Note: the PDK is modified. The flow below ran on IHP SG13G2 with a modified .lib file, in which the cells' delays, pin capacitances and power were randomly rescaled. The results are therefore not those of the original IHP SG13G2. The other PDK files (.lef, .gds, wire RC) are unchanged.

<file path="src/rtl/r4_ibutter_seq.sv">
// Serial 4-point inverse DFT: load X0..X3, one compute cycle, emit y0..y3 with handshakes.
// Define R4_IBUTTER_SCALE_EN to divide every result by 4 (arithmetic shift, floor).
module r4_ibutter_seq #(
    parameter int DW = 4
) (
    input  logic          wb_clk_i,
    input  logic          wb_rst_i,
    input  logic          in_valid,
    output logic          in_ready,
    input  logic [DW-1:0] in_re,
    input  logic [DW-1:0] in_im,
    output logic          out_valid,
    input  logic          out_ready,
    output logic [DW+1:0] out_re,
    output logic [DW+1:0] out_im,
    output logic [1:0]    out_idx,
    output logic          busy
);
    typedef enum logic [1:0] {LOAD, CALC, EMIT} state_t;

    state_t               state_q, state_d;
    logic [1:0]           sample_cnt_q, sample_cnt_d;
    logic [1:0]           out_cnt_q, out_cnt_d;
    logic [3:0][DW-1:0]   xr_q, xi_q;
    logic [3:0][DW+1:0]   yr_q, yi_q;

    logic signed [DW+1:0] xr_s [4];
    logic signed [DW+1:0] xi_s [4];
    logic signed [DW+1:0] sr [4];
    logic signed [DW+1:0] si [4];
    logic signed [DW+1:0] rr [4];
    logic signed [DW+1:0] ri [4];

    for (genvar k = 0; k < 4; k++) begin : g_ext
        assign xr_s[k] = {{2{xr_q[k][DW-1]}}, xr_q[k]};
        assign xi_s[k] = {{2{xi_q[k][DW-1]}}, xi_q[k]};
    end

    // Twiddle powers of +j reduce to swaps and sign flips of the operands.
    always_comb begin
        sr[0] = xr_s[0] + xr_s[1] + xr_s[2] + xr_s[3];
        si[0] = xi_s[0] + xi_s[1] + xi_s[2] + xi_s[3];
        sr[1] = xr_s[0] - xi_s[1] - xr_s[2] + xi_s[3];
        si[1] = xi_s[0] + xr_s[1] - xi_s[2] - xr_s[3];
        sr[2] = xr_s[0] - xr_s[1] + xr_s[2] - xr_s[3];
        si[2] = xi_s[0] - xi_s[1] + xi_s[2] - xi_s[3];
        sr[3] = xr_s[0] + xi_s[1] - xr_s[2] - xi_s[3];
        si[3] = xi_s[0] - xr_s[1] - xi_s[2] + xr_s[3];
        for (int k = 0; k < 4; k++) begin
`ifdef R4_IBUTTER_SCALE_EN
            rr[k] = sr[k] >>> 2;
            ri[k] = si[k] >>> 2;
`else
            rr[k] = sr[k];
            ri[k] = si[k];
`endif
        end
    end

    always_comb begin
        state_d      = state_q;
        sample_cnt_d = sample_cnt_q;
        out_cnt_d    = out_cnt_q;
        in_ready     = 1'b0;
        out_valid    = 1'b0;
        unique case (state_q)
            LOAD: begin
                in_ready = 1'b1;
                if (in_valid) begin
                    sample_cnt_d = sample_cnt_q + 2'd1;
                    if (sample_cnt_q == 2'd3) state_d = CALC;
                end
            end
            CALC: begin
                out_cnt_d = 2'd0;
                state_d   = EMIT;
            end
            EMIT: begin
                out_valid = 1'b1;
                if (out_ready) begin
                    out_cnt_d = out_cnt_q + 2'd1;
                    if (out_cnt_q == 2'd3) state_d = LOAD;
                end
            end
            default: state_d = LOAD;
        endcase
    end

    always_ff @(posedge wb_clk_i) begin
        if (wb_rst_i) begin
            state_q      <= LOAD;
            sample_cnt_q <= '0;
            out_cnt_q    <= '0;
            xr_q         <= '0;
            xi_q         <= '0;
            yr_q         <= '0;
            yi_q         <= '0;
        end else begin
            state_q      <= state_d;
            sample_cnt_q <= sample_cnt_d;
            out_cnt_q    <= out_cnt_d;
            if (state_q == LOAD && in_valid) begin
                xr_q[sample_cnt_q] <= in_re;
                xi_q[sample_cnt_q] <= in_im;
            end
            if (state_q == CALC) begin
                for (int k = 0; k < 4; k++) begin
                    yr_q[k] <= rr[k];
                    yi_q[k] <= ri[k];
                end
            end
        end
    end

    // Outputs read zero outside EMIT so stale results never leak.
    assign out_re  = out_valid ? yr_q[out_cnt_q] : '0;
    assign out_im  = out_valid ? yi_q[out_cnt_q] : '0;
    assign out_idx = out_cnt_q;
    assign busy    = (state_q != LOAD) || (sample_cnt_q != 2'd0);
endmodule
</file>
<file path="config.mk">
export PLATFORM = ihp-sg13g2
export DESIGN_NAME = r4_ibutter_seq
export DESIGN_NICKNAME = d
export VERILOG_FILES = /design/src/rtl/r4_ibutter_seq.sv
export SDC_FILE = /design/constraint.sdc
export NUM_CORES = 1
export LEC_CHECK = 0
export ABC_CLOCK_PERIOD_IN_PS = 2720
export BUFFER_PORTS_ARGS = -buffer_cell sg13g2_buf_2
export CORE_ASPECT_RATIO = 1.1
export CORE_MARGIN = 20
export CORE_UTILIZATION = 45
export CTS_CLUSTER_DIAMETER = 50
export CTS_CLUSTER_SIZE = 6
export DETAILED_ROUTE_END_ITERATION = 8
export GPL_TIMING_DRIVEN = 0
export LIB_FILES = /design/modified/sg13g2_stdcell_typ_1p20V_25C.lib
export PLACE_DENSITY_LB_ADDON = 0.3
export SLEW_MARGIN = 25
export SYNTH_ARGS = -nofsm -noshare
export SYNTH_HDL_FRONTEND = slang
export SYNTH_SLANG_ARGS = --single-unit
</file>
<file path="constraint.sdc">
create_clock -name wb_clk_i -period 2.72 [get_ports wb_clk_i]
set_input_delay 0.544 -clock wb_clk_i [delete_from_list [all_inputs] [get_ports wb_clk_i]]
set_output_delay 0.544 -clock wb_clk_i [all_outputs]
set_load 0.05 [all_outputs]
</file>
<file path="ihp-sg13g2_excerpts/config.mk">
# From ihp-sg13g2/config.mk (excerpt)
# The design's config.mk overrides what is set with ?=.
export DONT_USE_CELLS += \
sg13g2_lgcp_1 \
sg13g2_sighold \
sg13g2_slgcp_1 \
sg13g2_dfrbp_2
export MIN_ROUTING_LAYER    ?= Metal2
export MAX_ROUTING_LAYER    ?= Metal5
</file>
<file path="ihp-sg13g2_excerpts/tech.lef">
# From ihp-sg13g2/lef/sg13g2_tech.lef (excerpt)
LAYER Metal1
  TYPE ROUTING ;
  DIRECTION HORIZONTAL ;
  PITCH 0.42 ;
  WIDTH 0.16 ;
END Metal1
LAYER Metal2
  TYPE ROUTING ;
  DIRECTION VERTICAL ;
  PITCH 0.48 ;
  WIDTH 0.20 ;
END Metal2
LAYER Metal3
  TYPE ROUTING ;
  DIRECTION HORIZONTAL ;
  PITCH 0.42 ;
  WIDTH 0.20 ;
END Metal3
LAYER Metal4
  TYPE ROUTING ;
  DIRECTION VERTICAL ;
  PITCH 0.48 ;
  WIDTH 0.20 ;
END Metal4
LAYER Metal5
  TYPE ROUTING ;
  DIRECTION HORIZONTAL ;
  PITCH 0.42 ;
  WIDTH 0.20 ;
END Metal5
# From ihp-sg13g2/lef/sg13g2_stdcell.lef (excerpt)
SITE CoreSite
  CLASS CORE ;
  SIZE 0.48 BY 3.78 ;
END CoreSite
</file>
<file path="ihp-sg13g2_excerpts/setRC.tcl">
# From ihp-sg13g2/setRC.tcl (excerpt)
# Resistance in kohm and capacitance in pF, per um of wire. Final timing uses extracted values instead.
set_layer_rc -layer Metal2 -resistance 2.53519E-03 -capacitance 1.69121E-04
set_layer_rc -layer Metal3 -resistance 1.54329E-03 -capacitance 1.82832E-04
set_layer_rc -layer Metal4 -resistance 6.31424E-04 -capacitance 1.66454E-04
set_layer_rc -layer Metal5 -resistance 6.84051E-04 -capacitance 8.57431E-05
set_wire_rc -signal -resistance 2.07259E-03 -capacitance 1.73072E-04
set_wire_rc -clock -resistance 2.48603E-03 -capacitance 1.44812E-04
</file>
<file path="ihp-sg13g2_excerpts/modified/cells.lib">
/* modified .lib: these are not the original PDK's values */
/* Excerpt of the modified library that the flow read. Cells: for some kinds of gate, the type with
   the most instances after synthesis (run 1). It also covers part of the worst setup path after
   layout (run 1). Some of that path's arcs have their delay table, with only the index points near
   the path's slews and loads. The other tables are samples, cut to their first index points. Other
   cells, attributes and tables are omitted. */
/* /design/modified/sg13g2_stdcell_typ_1p20V_25C.lib (modified) */
library (sg13g2_stdcell_typ_1p20V_25C) {
  delay_model : table_lookup;
  capacitive_load_unit (1,pf);
  leakage_power_unit : "1pW";
  time_unit : "1ns";
  voltage_unit : "1V";
  nom_voltage : 1.2;
  power_lut_template (POWER_7x7ds1) {
    variable_1 : input_transition_time;
    variable_2 : total_output_net_capacitance;
  }
  lu_table_template (TIMING_DELAY_7x7ds1) {
    variable_1 : input_net_transition;
    variable_2 : total_output_net_capacitance;
  }
  power_lut_template (passive_POWER_7x1ds1) {
    variable_1 : input_transition_time;
  }
  cell (sg13g2_a21oi_1) {
    area : 9.072;
    cell_leakage_power : 88.1473;
    pin (Y) {
      direction : "output";
      function : "!((A1*A2)+B1)";
      max_capacitance : 0.3;
      timing () {
        related_pin : "A1";
        timing_sense : negative_unate;
        timing_type : combinational;
        cell_fall (TIMING_DELAY_7x7ds1) {
          index_1 ("0.3294, 0.6408, 1.263");
          index_2 ("0.001, 0.0234, 0.039");
          values ( \
            "0.124459, 0.301645, 0.389818", \
            "0.163594, 0.398555, 0.509833", \
            "0.215949, 0.536714, 0.683173" \
          );
        }
      }
    }
    pin (A1) {
      direction : "input";
      capacitance : 0.00220016;
      rise_capacitance : 0.00217972;
      fall_capacitance : 0.0022206;
    }
    pin (A2) {
      direction : "input";
      capacitance : 0.00222613;
      rise_capacitance : 0.00225995;
      fall_capacitance : 0.00219231;
    }
    pin (B1) {
      direction : "input";
      capacitance : 0.00210115;
      rise_capacitance : 0.00215262;
      fall_capacitance : 0.00204969;
    }
  }
  cell (sg13g2_and2_1) {
    area : 9.072;
    cell_leakage_power : 57.7962;
    pin (X) {
      direction : "output";
      function : "(A*B)";
      max_capacitance : 0.3;
      timing () {
        related_pin : "A";
        timing_sense : positive_unate;
        timing_type : combinational;
        cell_rise (TIMING_DELAY_7x7ds1) {
          index_1 ("0.0186, 0.0966");
          index_2 ("0.001, 0.0234");
          values ( \
            "0.0656345, 0.133731", \
            "0.0975023, 0.166563" \
          );
        }
      }
    }
    pin (A) {
      direction : "input";
      capacitance : 0.00249171;
      rise_capacitance : 0.00249348;
      fall_capacitance : 0.00248993;
    }
    pin (B) {
      direction : "input";
      capacitance : 0.0024854;
      rise_capacitance : 0.00253771;
      fall_capacitance : 0.00243309;
    }
  }
  cell (sg13g2_buf_1) {
    area : 7.2576;
    cell_leakage_power : 86.0473;
    pin (X) {
      direction : "output";
      function : "A";
      max_capacitance : 0.3;
      timing () {
        related_pin : "A";
        timing_sense : positive_unate;
        timing_type : combinational;
        cell_rise (TIMING_DELAY_7x7ds1) {
          index_1 ("0.0186, 0.0966");
          index_2 ("0.001, 0.0234, 0.039, 0.0648");
          values ( \
            "0.0482099, 0.111856, 0.154124, 0.223894", \
            "0.0804851, 0.144751, 0.187089, 0.256749" \
          );
        }
      }
    }
    pin (A) {
      direction : "input";
      capacitance : 0.00178808;
      rise_capacitance : 0.00181126;
      fall_capacitance : 0.0017649;
    }
  }
  cell (sg13g2_dfrbpq_1) {
    area : 48.9888;
    cell_leakage_power : 265.468;
    pin (Q) {
      direction : "output";
      function : "IQ";
      max_capacitance : 0.3;
      timing () {
        related_pin : "CLK";
        timing_sense : non_unate;
        timing_type : rising_edge;
        cell_rise (TIMING_DELAY_7x7ds1) {
          index_1 ("0.0186, 0.0966");
          index_2 ("0.001, 0.0234");
          values ( \
            "0.153186, 0.217125", \
            "0.190005, 0.254508" \
          );
        }
      }
    }
    pin (CLK) {
      direction : "input";
      capacitance : 0.00240962;
      rise_capacitance : 0.00258333;
      fall_capacitance : 0.00220696;
      internal_power () {
        rise_power (passive_POWER_7x1ds1) {
          index_1 ("0.0186, 0.0966");
          values ( \
            "0.0165702, 0.0159907" \
          );
        }
      }
    }
    pin (D) {
      direction : "input";
      capacitance : 0.00123507;
      rise_capacitance : 0.00122629;
      fall_capacitance : 0.00124386;
    }
    pin (RESET_B) {
      direction : "input";
      capacitance : 0.00442539;
      rise_capacitance : 0.00443403;
      fall_capacitance : 0.00441819;
    }
    ff (IQ,IQN) {
      clear : "RESET_B'";
      clocked_on : "CLK";
      next_state : "D";
    }
  }
  cell (sg13g2_inv_1) {
    area : 5.4432;
    cell_leakage_power : 25.8313;
    pin (Y) {
      direction : "output";
      function : "!(A)";
      max_capacitance : 0.3;
      timing () {
        related_pin : "A";
        timing_sense : negative_unate;
        timing_type : combinational;
        cell_rise (TIMING_DELAY_7x7ds1) {
          index_1 ("0.0186, 0.0966");
          index_2 ("0.001, 0.0234, 0.039");
          values ( \
            "0.0211816, 0.0874438, 0.131981", \
            "0.0410284, 0.1312, 0.177512" \
          );
        }
      }
    }
    pin (A) {
      direction : "input";
      capacitance : 0.00240866;
      rise_capacitance : 0.00245213;
      fall_capacitance : 0.0023652;
    }
  }
  cell (sg13g2_mux2_1) {
    area : 18.144;
    cell_leakage_power : 189.681;
    pin (X) {
      direction : "output";
      function : "(!S*A0)+(S*A1)";
      max_capacitance : 0.3;
      timing () {
        related_pin : "A0";
        timing_sense : positive_unate;
        timing_type : combinational;
        cell_rise (TIMING_DELAY_7x7ds1) {
          index_1 ("0.0186, 0.0966");
          index_2 ("0.001, 0.0234");
          values ( \
            "0.122087, 0.231219", \
            "0.176967, 0.286613" \
          );
        }
      }
    }
    pin (A0) {
      direction : "input";
      capacitance : 0.002002;
      rise_capacitance : 0.00203257;
      fall_capacitance : 0.00197142;
    }
    pin (A1) {
      direction : "input";
      capacitance : 0.00207692;
      rise_capacitance : 0.00210737;
      fall_capacitance : 0.00204647;
    }
    pin (S) {
      direction : "input";
      capacitance : 0.00363622;
      rise_capacitance : 0.00366954;
      fall_capacitance : 0.0036029;
    }
  }
  cell (sg13g2_nand2_1) {
    area : 7.2576;
    cell_leakage_power : 44.6851;
    pin (Y) {
      direction : "output";
      function : "!(A*B)";
      max_capacitance : 0.3;
      internal_power () {
        related_pin : "B";
        rise_power (POWER_7x7ds1) {
          index_1 ("0.0186, 0.0966");
          index_2 ("0.001, 0.0234");
          values ( \
            "0.00266623, 0.00286789", \
            "0.00245771, 0.00268182" \
          );
        }
      }
    }
    pin (A) {
      direction : "input";
      capacitance : 0.00236646;
      rise_capacitance : 0.00240066;
      fall_capacitance : 0.00233226;
    }
    pin (B) {
      direction : "input";
      capacitance : 0.00244206;
      rise_capacitance : 0.00253874;
      fall_capacitance : 0.00234536;
    }
  }
  cell (sg13g2_nand3_1) {
    area : 9.072;
    pin (Y) {
      direction : "output";
      function : "!(A*B*C)";
      max_capacitance : 0.3;
      timing () {
        related_pin : "B";
        timing_sense : negative_unate;
        timing_type : combinational;
        cell_fall (TIMING_DELAY_7x7ds1) {
          index_1 ("0.0186, 0.0966, 0.174");
          index_2 ("0.001, 0.0234, 0.039");
          values ( \
            "0.0954335, 0.337671, 0.504143", \
            "0.141949, 0.399286, 0.566598", \
            "0.172622, 0.455754, 0.625986" \
          );
        }
      }
    }
    pin (A) {
      direction : "input";
      capacitance : 0.00236141;
      rise_capacitance : 0.00239091;
      fall_capacitance : 0.00233192;
    }
    pin (B) {
      direction : "input";
      capacitance : 0.00246778;
      rise_capacitance : 0.00255423;
      fall_capacitance : 0.00238134;
    }
    pin (C) {
      direction : "input";
      capacitance : 0.00244292;
      rise_capacitance : 0.00254221;
      fall_capacitance : 0.00234363;
    }
  }
  cell (sg13g2_nor2_1) {
    area : 7.2576;
    cell_leakage_power : 57.2172;
    pin (Y) {
      direction : "output";
      function : "!(A+B)";
      max_capacitance : 0.3;
    }
    pin (A) {
      direction : "input";
      capacitance : 0.00264539;
      rise_capacitance : 0.0026206;
      fall_capacitance : 0.00267019;
    }
    pin (B) {
      direction : "input";
      capacitance : 0.00253958;
      rise_capacitance : 0.00260371;
      fall_capacitance : 0.00247545;
    }
  }
  cell (sg13g2_nor3_1) {
    area : 9.072;
    pin (Y) {
      direction : "output";
      function : "!(A+B+C)";
      max_capacitance : 0.3;
      timing () {
        related_pin : "A";
        timing_sense : negative_unate;
        timing_type : combinational;
        cell_rise (TIMING_DELAY_7x7ds1) {
          index_1 ("0.0186, 0.0966");
          index_2 ("0.001, 0.0234");
          values ( \
            "0.103635, 0.372063", \
            "0.138159, 0.409028" \
          );
        }
      }
    }
    pin (A) {
      direction : "input";
      capacitance : 0.00261955;
      rise_capacitance : 0.00258401;
      fall_capacitance : 0.00265508;
    }
    pin (B) {
      direction : "input";
      capacitance : 0.00262937;
      rise_capacitance : 0.00262101;
      fall_capacitance : 0.00263774;
    }
    pin (C) {
      direction : "input";
      capacitance : 0.00252192;
      rise_capacitance : 0.00258928;
      fall_capacitance : 0.00245457;
    }
  }
  cell (sg13g2_o21ai_1) {
    area : 9.072;
    cell_leakage_power : 58.2544;
    pin (Y) {
      direction : "output";
      function : "!((A1+A2)*B1)";
      max_capacitance : 0.3;
      timing () {
        related_pin : "A2";
        timing_sense : negative_unate;
        timing_type : combinational;
        cell_rise (TIMING_DELAY_7x7ds1) {
          index_1 ("0.0186, 0.0966, 0.174");
          index_2 ("0.0234, 0.039");
          values ( \
            "0.37431, 0.560063", \
            "0.435946, 0.622309", \
            "0.496155, 0.683276" \
          );
        }
      }
    }
    pin (A1) {
      direction : "input";
      capacitance : 0.00236009;
      rise_capacitance : 0.00242493;
      fall_capacitance : 0.00229524;
    }
    pin (A2) {
      direction : "input";
      capacitance : 0.00233842;
      rise_capacitance : 0.00246928;
      fall_capacitance : 0.00220756;
    }
    pin (B1) {
      direction : "input";
      capacitance : 0.00224674;
      rise_capacitance : 0.00230973;
      fall_capacitance : 0.00218375;
    }
  }
  cell (sg13g2_or2_1) {
    area : 9.072;
    cell_leakage_power : 74.6817;
    pin (X) {
      direction : "output";
      function : "(A+B)";
      max_capacitance : 0.3;
    }
    pin (A) {
      direction : "input";
      capacitance : 0.00251812;
      rise_capacitance : 0.00250849;
      fall_capacitance : 0.00252775;
    }
    pin (B) {
      direction : "input";
      capacitance : 0.00234306;
      rise_capacitance : 0.00239594;
      fall_capacitance : 0.00229018;
    }
  }
  cell (sg13g2_or3_1) {
    area : 12.7008;
    pin (X) {
      direction : "output";
      function : "(A+B+C)";
      max_capacitance : 0.3;
      timing () {
        related_pin : "A";
        timing_sense : positive_unate;
        timing_type : combinational;
        cell_rise (TIMING_DELAY_7x7ds1) {
          index_1 ("0.174, 0.3294, 0.6408, 1.263");
          index_2 ("0.001, 0.0234, 0.039");
          values ( \
            "0.161219, 0.244863, 0.297658", \
            "0.210596, 0.297351, 0.349725", \
            "0.280443, 0.375222, 0.427389", \
            "0.373791, 0.484716, 0.537412" \
          );
        }
      }
    }
    pin (A) {
      direction : "input";
      capacitance : 0.00264611;
      rise_capacitance : 0.00265691;
      fall_capacitance : 0.00263533;
    }
    pin (B) {
      direction : "input";
      capacitance : 0.00257818;
      rise_capacitance : 0.00261567;
      fall_capacitance : 0.0025407;
    }
    pin (C) {
      direction : "input";
      capacitance : 0.00245114;
      rise_capacitance : 0.00254938;
      fall_capacitance : 0.00235292;
    }
  }
  cell (sg13g2_tiehi) {
    area : 7.2576;
    cell_leakage_power : 40.6463;
    pin (L_HI) {
      direction : "output";
      function : "1";
    }
  }
  cell (sg13g2_xnor2_1) {
    area : 14.5152;
    cell_leakage_power : 99.3312;
    pin (Y) {
      direction : "output";
      function : "!(A^B)";
      max_capacitance : 0.3;
      internal_power () {
        related_pin : "B";
        rise_power (POWER_7x7ds1) {
          index_1 ("0.0186, 0.0966");
          index_2 ("0.001, 0.0234");
          values ( \
            "0.00827285, 0.00823846", \
            "0.00792217, 0.00808612" \
          );
        }
      }
    }
    pin (A) {
      direction : "input";
      capacitance : 0.0037666;
      rise_capacitance : 0.00378884;
      fall_capacitance : 0.00374436;
    }
    pin (B) {
      direction : "input";
      capacitance : 0.00340917;
      rise_capacitance : 0.00342344;
      fall_capacitance : 0.0033949;
    }
  }
  cell (sg13g2_xor2_1) {
    area : 14.5152;
    pin (X) {
      direction : "output";
      function : "(A^B)";
      max_capacitance : 0.3;
      timing () {
        related_pin : "A";
        timing_sense : non_unate;
        timing_type : combinational;
        cell_fall (TIMING_DELAY_7x7ds1) {
          index_1 ("0.0966, 0.174");
          index_2 ("0.001, 0.0234");
          values ( \
            "0.122419, 0.294523", \
            "0.154188, 0.348477" \
          );
        }
      }
    }
    pin (A) {
      direction : "input";
      capacitance : 0.00384933;
      rise_capacitance : 0.00389515;
      fall_capacitance : 0.00380351;
    }
    pin (B) {
      direction : "input";
      capacitance : 0.00344086;
      rise_capacitance : 0.00349524;
      fall_capacitance : 0.00338648;
    }
  }
}
</file>
# results with the modified .lib
; Cells and area after synthesis (run 1), for the excerpt's cell types
[synth_cells_by_type]
columns = lib_cell, count, area_um2
row1 = nand2_1, 151, 1095.9
row2 = a21oi_1, 110, 997.9
row3 = nor2_1, 110, 798.3
row4 = buf_1, 105, 762.0
row5 = o21ai_1, 88, 798.3
row6 = xnor2_1, 84, 1219.3
row7 = dfrbpq_1, 82, 4017.1
row8 = and2_1, 47, 426.4
row9 = nor3_1, 40, 362.9
row10 = nand3_1, 36, 326.6
row11 = inv_1, 32, 174.2
row12 = mux2_1, 26, 471.7
row13 = xor2_1, 23, 333.8
row14 = or2_1, 19, 172.4
row15 = or3_1, 11, 139.7
row16 = tiehi, 1, 7.3
row17 = other types (17), 184, 2396.1
row18 = total, 1149, 14500.0

; Cell delays on the worst setup path of the routed design (run 1)
; Loads are pin plus wire capacitance. Wire resistance can move a delay away from a plain table lookup.
[layout_launch]
path_kind = flip-flop to flip-flop
launch_clk_at_ns = 0.2725
[layout_path_arcs]
columns = lib_cell, arc, edge_in_out, wire_delay_in_ns, in_slew_ns, fanout, load_cap_pF, cell_delay_ns, out_arrival_ns
row1 = dfrbpq_1, CLK -> Q, rise -> rise, 0.0000, 0.0278, 1, 0.0055, 0.1704, 0.4429
row2 = buf_1, A -> X, rise -> rise, 0.0001, 0.0326, 3, 0.0181, 0.1025, 0.5455
row3 = buf_1, A -> X, rise -> rise, 0.0001, 0.0789, 8, 0.0335, 0.1646, 0.7102
row4 = xor2_1, A -> X, rise -> fall, 0.0003, 0.1381, 4, 0.0221, 0.3124, 1.0229
row5 = a21oi_1, A2 -> Y, fall -> rise, 0.0003, 0.2542, 2, 0.0085, 0.1837, 1.2070
row6 = nor2_1, B -> Y, rise -> fall, 0.0001, 0.1282, 2, 0.0070, 0.0956, 1.3026
row7 = nor3_1, A -> Y, fall -> rise, 0.0000, 0.0856, 4, 0.0178, 0.3365, 1.6392
row8 = a21oi_1, A1 -> Y, rise -> fall, 0.0003, 0.3421, 1, 0.0031, 0.1431, 1.7826
row9 = o21ai_1, A2 -> Y, fall -> rise, 0.0000, 0.1002, 3, 0.0269, 0.4799, 2.2626
row10 = or3_1, A -> X, rise -> rise, 0.0007, 0.5006, 1, 0.0037, 0.2599, 2.5232
row11 = nand3_1, B -> Y, rise -> fall, 0.0000, 0.0496, 1, 0.0050, 0.1579, 2.6811
[layout_path_end]
arrival_time_ns = 2.6812
required_time_ns = 2.8315
setup_slack_ns = 0.1503

# results with the modified .lib
==> results.ini, run 1 <==
[route]
postRouteAntennaNets = 0
routed-via-count = 8548
dr.pass1.iters = 5
via_per_inst = 6.150
remaining_drc_errors = 0
wire_per_inst_um = 25.99
drt-total-wl_um = 36130
drt_iter0_drc = 552

[die]
std_cell_rows = 49
top_level_ports = 29
tap-cell-count = 0
die_h_um = 228.3
coreArea_um2 = 31650
dieArea_um2 = 48200
dieWidth_um = 211.2
start_util_pct = 45.82

[place]
hpwlAfterDp_um = 29140
gp_congestion = 0.4808
port_buffers = 27
pre_cts_ws_ns = -0.07561

[global_routing]
grt_max_degree = 17
grt_usage_pct = 9.962
grt_pass1_wl_um = 54310
antenna_found_initial = 0
grt_pass1_vias = 8005
grt.overflow.total = 0

[flow_run]
cap_violations = 0

[power_and_ir_drop]
irDropWorstVdd_mv = 5.710
pwr_density_cell_nw_per_um2 = 271.3
pwr-share-clk_pct = 31.0
internal_power_mw = 3.842
switchingPower_uw = 747.0
p_leak_nw = 674.2
swShare_pct = 16.27
p_comb_share_pct = 14.5
seqPwrFrac_pct = 54.5

[sta]
period_share_pct = 94.47
setup_ws_ns = 0.1503
slew_viol_final = 0
timing.fmax_mhz = 389.2
setup_viol = 0
maxSlewHeadroom_pct = 76.38
finalHoldViolations = 0
rsz0062_at_grt = true
clock_skew_ns = 0.01460
finalCriticalPeriod_ns = 2.570
drv_fanout = 1
worst_slew_pin_slew_ns = 0.5922
final.setup.tns_ns = 0

[clock_network]
htree_levels = 4
clock_sinks = 82
clock_path_buffers = 2
ctsHoldBuffers = 0
clkLatencyLatePin_ns = 0.27
cts_buffers = 17
cts_tree = built
clk_pin_slew_ns = 0.03
cts_root_buf = buf_8

[run_status]
run_status = finished, violations left
violations = fanout limit

[synth]
yosysSeqAreaShare_pct = 27.70
yosys_warnings = 1
synth_cells = 1149
avgSynthCellArea_um2 = 12.62
ys_types = 33
ys_ff_latch = 82
synth_area_um2 = 14500

[critical_path]
crit_path_max_incr_delay_ns = 0.48
cp_slowest_cell = o21ai_1
worstPathArrival_ns = 2.68
end_kind = register
crit_required_ns = 2.83
cp-start-kind = register
rrSetupSlack_ns = 0.15
critPathMaxFanout = 8
crit_chain = buf_1 > buf_1 > xor2_1 > a21oi_1 > nor2_1 > nor3_1 > a21oi_1 > o21ai_1 > or3_1 > nand3_1
worstSetupPathType = register to register

[layout]
fin_util_pct = 53.45
area_growth_pct = 16.67
fillers = 1923
nets = 1390
drive_gt1_share_pct = 4.748
antenna_cells = 0

[worst_hold_path]
hold_path_class = register to register

-- flip-flops by register name (all words and copies together) (netlist names) --
| signal | flops |
|---|---|
| out_idx | 2 |
| sample_cnt_q | 2 |
| state_q | 2 |
| xi_q | 16 |
| xr_q | 16 |
| yi_q | 22 |
| yr_q | 22 |
-- metal layers --
metal	GRT usage (%)	wire length (µm)
Metal2	24.31	17810
Metal3	16.00	16290
Metal4	0.5767	1969
Metal5	0	53
-- critical path, delay by kind of cell, from the launching register on --
kind | cells | cell delay (ns)
AOI/OAI and AO/OA | 3 | 0.80
xor gates and xnor gates | 1 | 0.31
and+or+nand+nor | 4 | 0.86
DFF | 1 | 0.17
buffers and inverters | 2 | 0.26
-- cells in the mapped netlist (all sizes together) --
| library cell | count | area [µm²] |
|---|---|---|
| or2 | 19 | 172.4 |
| nor4 | 16 | 174.2 |
| nor3 | 41 | 379.2 |
| or4 | 2 | 29.03 |
| a21oi | 111 | 1012 |
| and4 | 5 | 72.58 |
| mux4 | 10 | 381.0 |
| nand3b | 6 | 76.20 |
| nand2b | 21 | 190.5 |
| buf | 114 | 872.7 |
| a21o | 27 | 342.9 |
| tiehi | 1 | 7.258 |
| dfrbpq | 82 | 4017 |
| nand4 | 11 | 119.8 |
| o21ai | 88 | 798.3 |
| xnor2 | 84 | 1219 |
| xor2 | 23 | 333.8 |
| and2 | 47 | 426.4 |
| nand3 | 36 | 326.6 |
| and3 | 9 | 114.3 |
| mux2 | 26 | 471.7 |
| nor2 | 110 | 798.3 |
| nor2b | 24 | 217.7 |
| a22oi | 19 | 206.1 |
| inv | 32 | 174.2 |
| a221oi | 22 | 319.3 |
| or3 | 11 | 139.7 |
| nand2 | 152 | 1107 |
-- layout make-up --
cell class / instances / area [µm²] / area share, %
plain buffers: 114 / 872.7 / 5.159
clock inverters: 14 / 76.20 / 0.4504
multi-input cells: 920 / 9429 / 55.74
repair buffers: 129 / 1003 / 5.931
inverters: 32 / 174.2 / 1.030
tie cells: 82 / 595.1 / 3.518
flip-flops and latches: 82 / 4017 / 23.75
clock buffers: 17 / 749.3 / 4.429
-- power groups by stage --
stage               clock network, mW  registers [mW]  logic, mW
floorplan                           0            2.52      0.458
global placement                    0            2.52      0.601
detailed placement                  0            2.52      0.630
CTS                              1.44            2.50      0.634
global route                     1.49            2.50      0.726
finish                           1.42            2.50      0.666
-- logic make-up after synthesis --
kind of cell	synth area share, %
and+or+nand+nor	29.96
DFF	27.70
xor gates and xnor gates	10.71
buffers and inverters	7.220
AOI/OAI and AO/OA	18.48
muxes	5.881
other	0.05005
-- placed cells by master, fill, tap and decap left out, types with 16 or more instances in the layout --
master / netlist / layout
nand2b_1: 21 / 21
a221oi_1: 22 / 22
o21ai_1: 88 / 88
nand2_1: 151 / 151
nor4_1: 16 / 16
a21oi_1: 110 / 110
xnor2_1: 84 / 84
buf_16: 0 / 16
tiehi: 1 / 82
mux2_1: 26 / 26
buf_1: 105 / 197
nor2_1: 110 / 110
buf_2: 7 / 44
nor2b_1: 24 / 24
a22oi_1: 19 / 19
nand3_1: 36 / 36
dfrbpq_1: 82 / 82
nor3_1: 40 / 40
or2_1: 19 / 19
and2_1: 47 / 47
a21o_1: 27 / 27
xor2_1: 23 / 23
inv_1: 32 / 46
-- final timing paths --
kind | start | to | cells past startpoint
hold / removal | yi_q[1]$_SDFFE_PP0P_ | yi_q[1]$_SDFFE_PP0P_ | 2
setup reg to reg | xr_q[12]$_SDFFE_PP0P_ | yi_q[22]$_SDFFE_PP0P_ | 10
hold reg to reg | yi_q[1]$_SDFFE_PP0P_ | yi_q[1]$_SDFFE_PP0P_ | 2
setup / recovery | xr_q[12]$_SDFFE_PP0P_ | yi_q[22]$_SDFFE_PP0P_ | 10
-- repair_timing --
item	CTS	global route
gates resized for setup	0	0
endpoints found under the setup margin	4	14
setup buffers	2	23
pin swaps	2	12
-- through the flow --
step                      hold WS (ns)  area (µm²)  total power, mW  std cells
after CTS                       0.3227       16740            4.570       1367
final                           0.3209       16920            4.590       1390
after floorplan                 0.2891       15090            2.978       1230
after detailed placement        0.3151       15890            3.151       1334
after global routing            0.3410       16920            4.713       1390
after global placement          0.3063       15330            3.122       1257
No activity file was read; power rests on OpenSTA's default activity.
==> inputs of run 2 (changes only) <==
--- a/config.mk
+++ b/config.mk
@@ -13,9 +13,9 @@
 export CTS_CLUSTER_DIAMETER = 50
 export CTS_CLUSTER_SIZE = 6
 export DETAILED_ROUTE_END_ITERATION = 8
-export GPL_TIMING_DRIVEN = 0
 export LIB_FILES = /design/modified/sg13g2_stdcell_typ_1p20V_25C.lib
 export PLACE_DENSITY_LB_ADDON = 0.3
+export RECOVER_POWER = 100
 export SLEW_MARGIN = 25
 export SYNTH_ARGS = -nofsm -noshare
 export SYNTH_HDL_FRONTEND = slang
# results with the modified .lib
==> run 2 against run 1 <==
  * The run still ends with fanout limit unresolved
  * First-iteration DRC count down 11%
  * Flip-flop and latch count unchanged
  * Fmax up 5.5%
  * Final area shrank 4.1%
  * Clock skew shrank 0.010 ns
  * Clock power hardly changed
  * Power decreased by 1.3%
  * Critical endpoint is now yi_q[9]$_SDFFE_PP0P_
==> results.ini, run 2 (same netlist as run 1, synthesis figures left out) <==
[global_routing]
grt_usage_pct = 8.627  ; was 9.962%
grt_pass1_vias = 7833  ; was 8005
grt.overflow.total = 0  ; unchanged
grt_pass1_wl_um = 48580  ; was 54310 µm
antenna_found_initial = 0  ; unchanged
grt_max_degree = 17  ; unchanged

[critical_path]
startpoint = xr_q[13]$_SDFFE_PP0P_  ; was xr_q[12]$_SDFFE_PP0P_
end_kind = register  ; unchanged
r2r_start = xr_q[13]$_SDFFE_PP0P_  ; was xr_q[12]$_SDFFE_PP0P_
critPathMaxFanout = 5  ; was 8
crit_required_ns = 2.85  ; was 2.83 ns
worstSetupPathType = register to register  ; unchanged
cp-start-kind = register  ; unchanged
worstPathArrival_ns = 2.57  ; was 2.68 ns

[route]
routed-via-count = 7893  ; was 8548
via_per_inst = 6.034  ; was 6.150
drt_iter0_drc = 492  ; was 552
postRouteAntennaNets = 0  ; unchanged
dr.pass1.iters = 4  ; was 5
wire_per_inst_um = 23.48  ; was 25.99 µm
remaining_drc_errors = 0  ; unchanged
drt-total-wl_um = 30710  ; was 36130 µm

[power_and_ir_drop]
pwr_density_cell_nw_per_um2 = 279.2  ; was 271.3 nW/µm²
irDropWorstVdd_mv = 6.895  ; was 5.710 mV
seqPwrFrac_pct = 55.5  ; was 54.5%
internal_power_mw = 3.819  ; was 3.842 mW
swShare_pct = 15.70  ; was 16.27%
power_mw = 4.531  ; was 4.590 mW
p_leak_nw = 697.1  ; was 674.2 nW
p_comb_share_pct = 13.2  ; was 14.5%
switchingPower_uw = 711.2  ; was 747.0 µW
pwr-share-clk_pct = 31.3  ; was 31.0%

[clock_network]
post-cts-setup-buffers = 0  ; was 2
cts_root_buf = buf_8  ; unchanged
clock_path_buffers = 2  ; unchanged
ctsHoldBuffers = 0  ; unchanged
clkLatencyLatePin_ns = 0.26  ; was 0.27 ns
post_cts_resize_count = 0  ; unchanged
clk_pin_slew_ns = 0.03  ; about the same
htree_levels = 4  ; unchanged
cts_buffers = 17  ; unchanged
clock_sinks = 82  ; unchanged
cts_tree = built  ; unchanged

[layout]
fin_area_um2 = 16230  ; was 16920 µm²
nets = 1308  ; was 1390
multi_input_area_um2 = 9429  ; unchanged
antenna_cells = 0  ; unchanged
reg_top3 = yi_q: 22 flops, yr_q: 22 flops  ; unchanged
seq_area_um2 = 4017  ; unchanged
mostFrequentLayoutCell = nand2_1  ; was buf_1
mostFrequentLayoutCells = 151 x nand2_1, 150 x buf_1, 110 x nor2_1, 110 x a21oi_1, 88 x o21ai_1  ; was 197 x buf_1, 151 x nand2_1, 110 x nor2_1, 110 x a21oi_1, 88 x o21ai_1
fillers = 1943  ; was 1923
drive_gt1_share_pct = 2.370  ; was 4.748%
area_growth_pct = 11.92  ; was 16.67%

[sta]
drv_fanout = 1  ; unchanged
maxSlewHeadroom_pct = 80.47  ; was 76.38%
final.setup.tns_ns = 0  ; unchanged
slew_viol_final = 0  ; unchanged
clock_skew_ns = 0.004376  ; was 0.01460 ns
finalCriticalPeriod_ns = 2.436  ; was 2.570 ns
setup_ws_ns = 0.2845  ; was 0.1503 ns
setup_viol = 0  ; unchanged
finalHoldViolations = 0  ; unchanged
period_share_pct = 89.54  ; was 94.47%
worst_slew_pin_slew_ns = 0.4896  ; was 0.5922 ns
timing.fmax_mhz = 410.6  ; was 389.2 MHz
rsz0062_at_grt = false  ; was true

[run_status]
run_status = finished, violations left  ; unchanged
violations = fanout limit  ; unchanged

[place]
pre_cts_ws_ns = 0.1507  ; was -0.07561 ns
hpwlAfterDp_um = 24980  ; was 29140 µm
gp_congestion = 0.4816  ; was 0.4808
dpl-instance-area_um2 = 15370  ; was 15890 µm²
port_buffers = 28  ; was 27

[die]
top_level_ports = 29  ; unchanged
tap-cell-count = 0  ; unchanged
std_cell_rows = 49  ; unchanged
dieArea_um2 = 48200  ; unchanged
coreArea_um2 = 31650  ; unchanged
start_util_pct = 45.82  ; unchanged
dieWidth_um = 211.2  ; unchanged
die_h_um = 228.3  ; unchanged

[worst_hold_path]
hold_path_class = register to register  ; unchanged
hold_start = yi_q[8]$_SDFFE_PP0P_  ; was yi_q[1]$_SDFFE_PP0P_

[flow_run]
cap_violations = 0  ; unchanged

==> run 2: cell count changes in the layout (fill, tap and decap cells not counted), sizes merged <==
| cell | before | now |
|---|---|---|
| buf | 260 | 178 |
==> run 2: path summary, 6_finish.rpt <==
path | cells past startpoint | slack, ns | endpoint
setup / recovery | 8 | 0.28 | yi_q[9]$_SDFFE_PP0P_
hold / removal | 2 | 0.32 | yi_q[8]$_SDFFE_PP0P_
setup reg to reg | 8 | 0.28 | yi_q[9]$_SDFFE_PP0P_
hold reg to reg | 2 | 0.32 | yi_q[8]$_SDFFE_PP0P_
==> run 2: power groups by stage <==
| stage | registers, mW | clock network (mW) | logic [mW] |
|---|---|---|---|
| floorplan | 2.52 | 0 | 0.458 |
| global placement | 2.53 | 0 | 0.570 |
| detailed placement | 2.53 | 0 | 0.579 |
| CTS | 2.51 | 1.44 | 0.581 |
| global route | 2.52 | 1.49 | 0.660 |
| finish | 2.51 | 1.42 | 0.596 |
==> run 2: cell type report <==
cell class	instances	share of cell area [%]
clock buffers	17	4.617
clock inverters	14	0.4695
repair buffers	161	7.323
multi-input cells	920	58.10
flip-flops and latches	82	24.75
tie cells	82	3.667
inverters	32	1.073
==> run 2: stage by stage <==
stage	instances	utilization [%]	hold slack [ns]
final	1308	51.28	0.3243
after global routing	1308	51.28	0.3466
after CTS	1299	51.18	0.3224
after detailed placement	1268	48.57	0.3166
after global placement	1268	48.57	0.3103
after floorplan	1230	-	0.2891
==> run 2: critical path, stage by stage, from the launching register on <==
cell	delay [ns]
dfrbpq_1	0.22
xnor2_1	0.32
xnor2_1	0.28
o21ai_1	0.16
nor3_1	0.27
mux2_1	0.35
nor4_1	0.27
mux2_1	0.34
nand3b_1	0.10
==> run 2: routing by layer <==
metal   wire, µm  share of wire [%]  track usage, %
Metal5         4              0.013               0
Metal4       825                2.7               0
Metal3     13710                 45           13.56
Metal2     16170                 53           21.93
==> inputs of run 3 (changes only) <==
--- a/config.mk
+++ b/config.mk
@@ -5,7 +5,7 @@
 export SDC_FILE = /design/constraint.sdc
 export NUM_CORES = 1
 export LEC_CHECK = 0
-export ABC_CLOCK_PERIOD_IN_PS = 2720
+export ABC_CLOCK_PERIOD_IN_PS = 2600
 export BUFFER_PORTS_ARGS = -buffer_cell sg13g2_buf_2
 export CORE_ASPECT_RATIO = 1.1
 export CORE_MARGIN = 20
==> constraint.sdc (replaced) <==
create_clock -name wb_clk_i -period 2.6 [get_ports wb_clk_i]
set_input_delay 0.52 -clock wb_clk_i [delete_from_list [all_inputs] [get_ports wb_clk_i]]
set_output_delay 0.52 -clock wb_clk_i [all_outputs]
set_load 0.05 [all_outputs]
# results with the modified .lib
==> run 3 against run 2 <==
  * The flow still finishes with violations (fanout limit)
  * Power is 4.1% higher
  * Utilization grew 0.063 points
  * Critical path depth unchanged
  * Via count is 1.6% higher
  * Setup slack worse by 0.081 ns
  * Highest routed layer is now Metal4
==> results.ini, run 3 (same netlist as run 1, synthesis figures left out) <==
[die]
die_h_um = 228.3  ; unchanged
tap-cell-count = 0  ; unchanged
std_cell_rows = 49  ; unchanged
dieArea_um2 = 48200  ; unchanged
coreArea_um2 = 31650  ; unchanged
dieWidth_um = 211.2  ; unchanged
start_util_pct = 45.82  ; unchanged
top_level_ports = 29  ; unchanged

[sta]
setup_viol = 0  ; unchanged
drv_fanout = 1  ; unchanged
slew_viol_final = 0  ; unchanged
rsz0062_at_grt = false  ; unchanged
final.setup.tns_ns = 0  ; unchanged
maxSlewHeadroom_pct = 77.75  ; was 80.47%
finalHoldViolations = 0  ; unchanged
clock_skew_ns = 0.004541  ; was 0.004376 ns
timing.fmax_mhz = 417.3  ; was 410.6 MHz
worst_slew_pin_slew_ns = 0.5579  ; was 0.4896 ns
finalCriticalPeriod_ns = 2.397  ; was 2.436 ns
period_share_pct = 92.18  ; was 89.54%

[run_status]
violations = fanout limit  ; unchanged
run_status = finished, violations left  ; unchanged

[layout]
multi_input_area_um2 = 9429  ; unchanged
mostFrequentLayoutCells = 154 x buf_1, 151 x nand2_1, 110 x nor2_1, 110 x a21oi_1, 88 x o21ai_1  ; was 151 x nand2_1, 150 x buf_1, 110 x nor2_1, 110 x a21oi_1, 88 x o21ai_1
area_growth_pct = 12.06  ; was 11.92%
reg_top3 = yi_q: 22 flops, yr_q: 22 flops  ; unchanged
fin_cells = 1311  ; was 1308
mostFrequentLayoutCell = buf_1  ; was nand2_1
antenna_cells = 0  ; unchanged
fin_util_pct = 51.34  ; was 51.28%
nets = 1311  ; was 1308
drive_gt1_share_pct = 2.288  ; was 2.370%
fillers = 1927  ; was 1943
seq_area_um2 = 4017  ; unchanged

[clock_network]
cts_root_buf = buf_8  ; unchanged
htree_levels = 4  ; unchanged
cts_buffers = 17  ; unchanged
clock_sinks = 82  ; unchanged
clk_pin_slew_ns = 0.03  ; about the same
post-cts-setup-buffers = 0  ; unchanged
post_cts_resize_count = 0  ; unchanged
clock_path_buffers = 2  ; unchanged
ctsHoldBuffers = 0  ; unchanged
cts_tree = built  ; unchanged
clkLatencyLatePin_ns = 0.26  ; about the same

[route]
drt-total-wl_um = 30270  ; was 30710 µm
drt_iter0_drc = 607  ; was 492
wire_per_inst_um = 23.09  ; was 23.48 µm
via_per_inst = 6.119  ; was 6.034
dr.pass1.iters = 5  ; was 4
remaining_drc_errors = 0  ; unchanged
routed-via-count = 8022  ; was 7893
postRouteAntennaNets = 0  ; unchanged

[critical_path]
cp-start-kind = register  ; unchanged
end_kind = register  ; unchanged
critPathMaxFanout = 7  ; was 5
reg2reg_depth = 8  ; unchanged
crit_required_ns = 2.73  ; was 2.85 ns
worstSetupPathType = register to register  ; unchanged
worstPathArrival_ns = 2.53  ; was 2.57 ns

[power_and_ir_drop]
pwr_density_cell_nw_per_um2 = 290.3  ; was 279.2 nW/µm²
p_leak_nw = 700.7  ; was 697.1 nW
irDropWorstVdd_mv = 6.834  ; was 6.895 mV
power_mw = 4.717  ; was 4.531 mW

[global_routing]
antenna_found_initial = 0  ; unchanged
grt.overflow.total = 0  ; unchanged
grt_pass1_wl_um = 48200  ; was 48580 µm
grt_usage_pct = 8.447  ; was 8.627%
grt_max_degree = 17  ; unchanged
grt_pass1_vias = 7757  ; was 7833

[place]
gp_congestion = 0.4919  ; was 0.4816
port_buffers = 28  ; unchanged
hpwlAfterDp_um = 24610  ; was 24980 µm
dpl.cell_count = 1274  ; was 1268

[worst_hold_path]
min_path_cells = 2  ; unchanged
hold_path_class = register to register  ; unchanged

[flow_run]
cap_violations = 0  ; unchanged

==> run 3: changes by cell type in the layout (fill, tap and decap cells not counted), sizes merged <==
cell / previous run / this run
buf: 178 / 181
==> run 3: report_power, final <==
part / switching [mW] / internal (mW) / total [mW]
Combinational: 0.318 / 0.302 / 0.620
Clock: 0.388 / 1.08 / 1.47
Sequential: 0.0187 / 2.61 / 2.63
Total: 0.724 / 3.99 / 4.72
==> run 3: final timing paths <==
check                                      startpoint               endpoint  slack, ns
worst max register to register   xi_q[1]$_SDFFE_PP0P_   yi_q[9]$_SDFFE_PP0P_       0.20
worst min register to register  yi_q[15]$_SDFFE_PP0P_  yi_q[15]$_SDFFE_PP0P_       0.32
worst min-delay path            yi_q[15]$_SDFFE_PP0P_  yi_q[15]$_SDFFE_PP0P_       0.32
worst max-delay path             xi_q[1]$_SDFFE_PP0P_   yi_q[9]$_SDFFE_PP0P_       0.20
==> run 3: layout make-up <==
class,count,area share [%]
Inverter,32,1.072
Tie cell,82,3.662
Clock buffer,17,4.611
Timing Repair Buffer,164,7.436
Sequential cell,82,24.72
Multi-Input combinational cell,920,58.03
Clock inverter,14,0.4690
==> run 3: stage by stage <==
stage / hold slack [ns] / cell area (µm²) / worst slack (ns)
after CTS: 0.3196 / 16240 / 0.1383
after floorplan: 0.2891 / 15090 / 0.4330
after global routing: 0.3294 / 16250 / 0.01860
after global placement: 0.3071 / 15420 / 0.1882
final: 0.3174 / 16250 / 0.2034
after detailed placement: 0.3128 / 15420 / 0.1412
==> run 3: worst max-delay path, cell delays in order, from the launching register on <==
cell and delay (ns):
dfrbpq_1 0.24, xnor2_1 0.33, xnor2_1 0.28, o21ai_1 0.16, nor3_1 0.27, mux2_1 0.35, nor4_1 0.22, mux2_1 0.32
nand3b_1 0.10
==> run 3: metal layers <==
metal | share of wire [%] | global-route usage, % | wire [µm] | vias up
Metal1 | - | - | - | 4214
Metal3 | 44 | 13.26 | 13440 | 178
Metal5 | 0 | 0 | 0 | -
Metal2 | 52 | 21.51 | 15720 | 3630
Metal4 | 3.6 | 0 | 1104 | 0
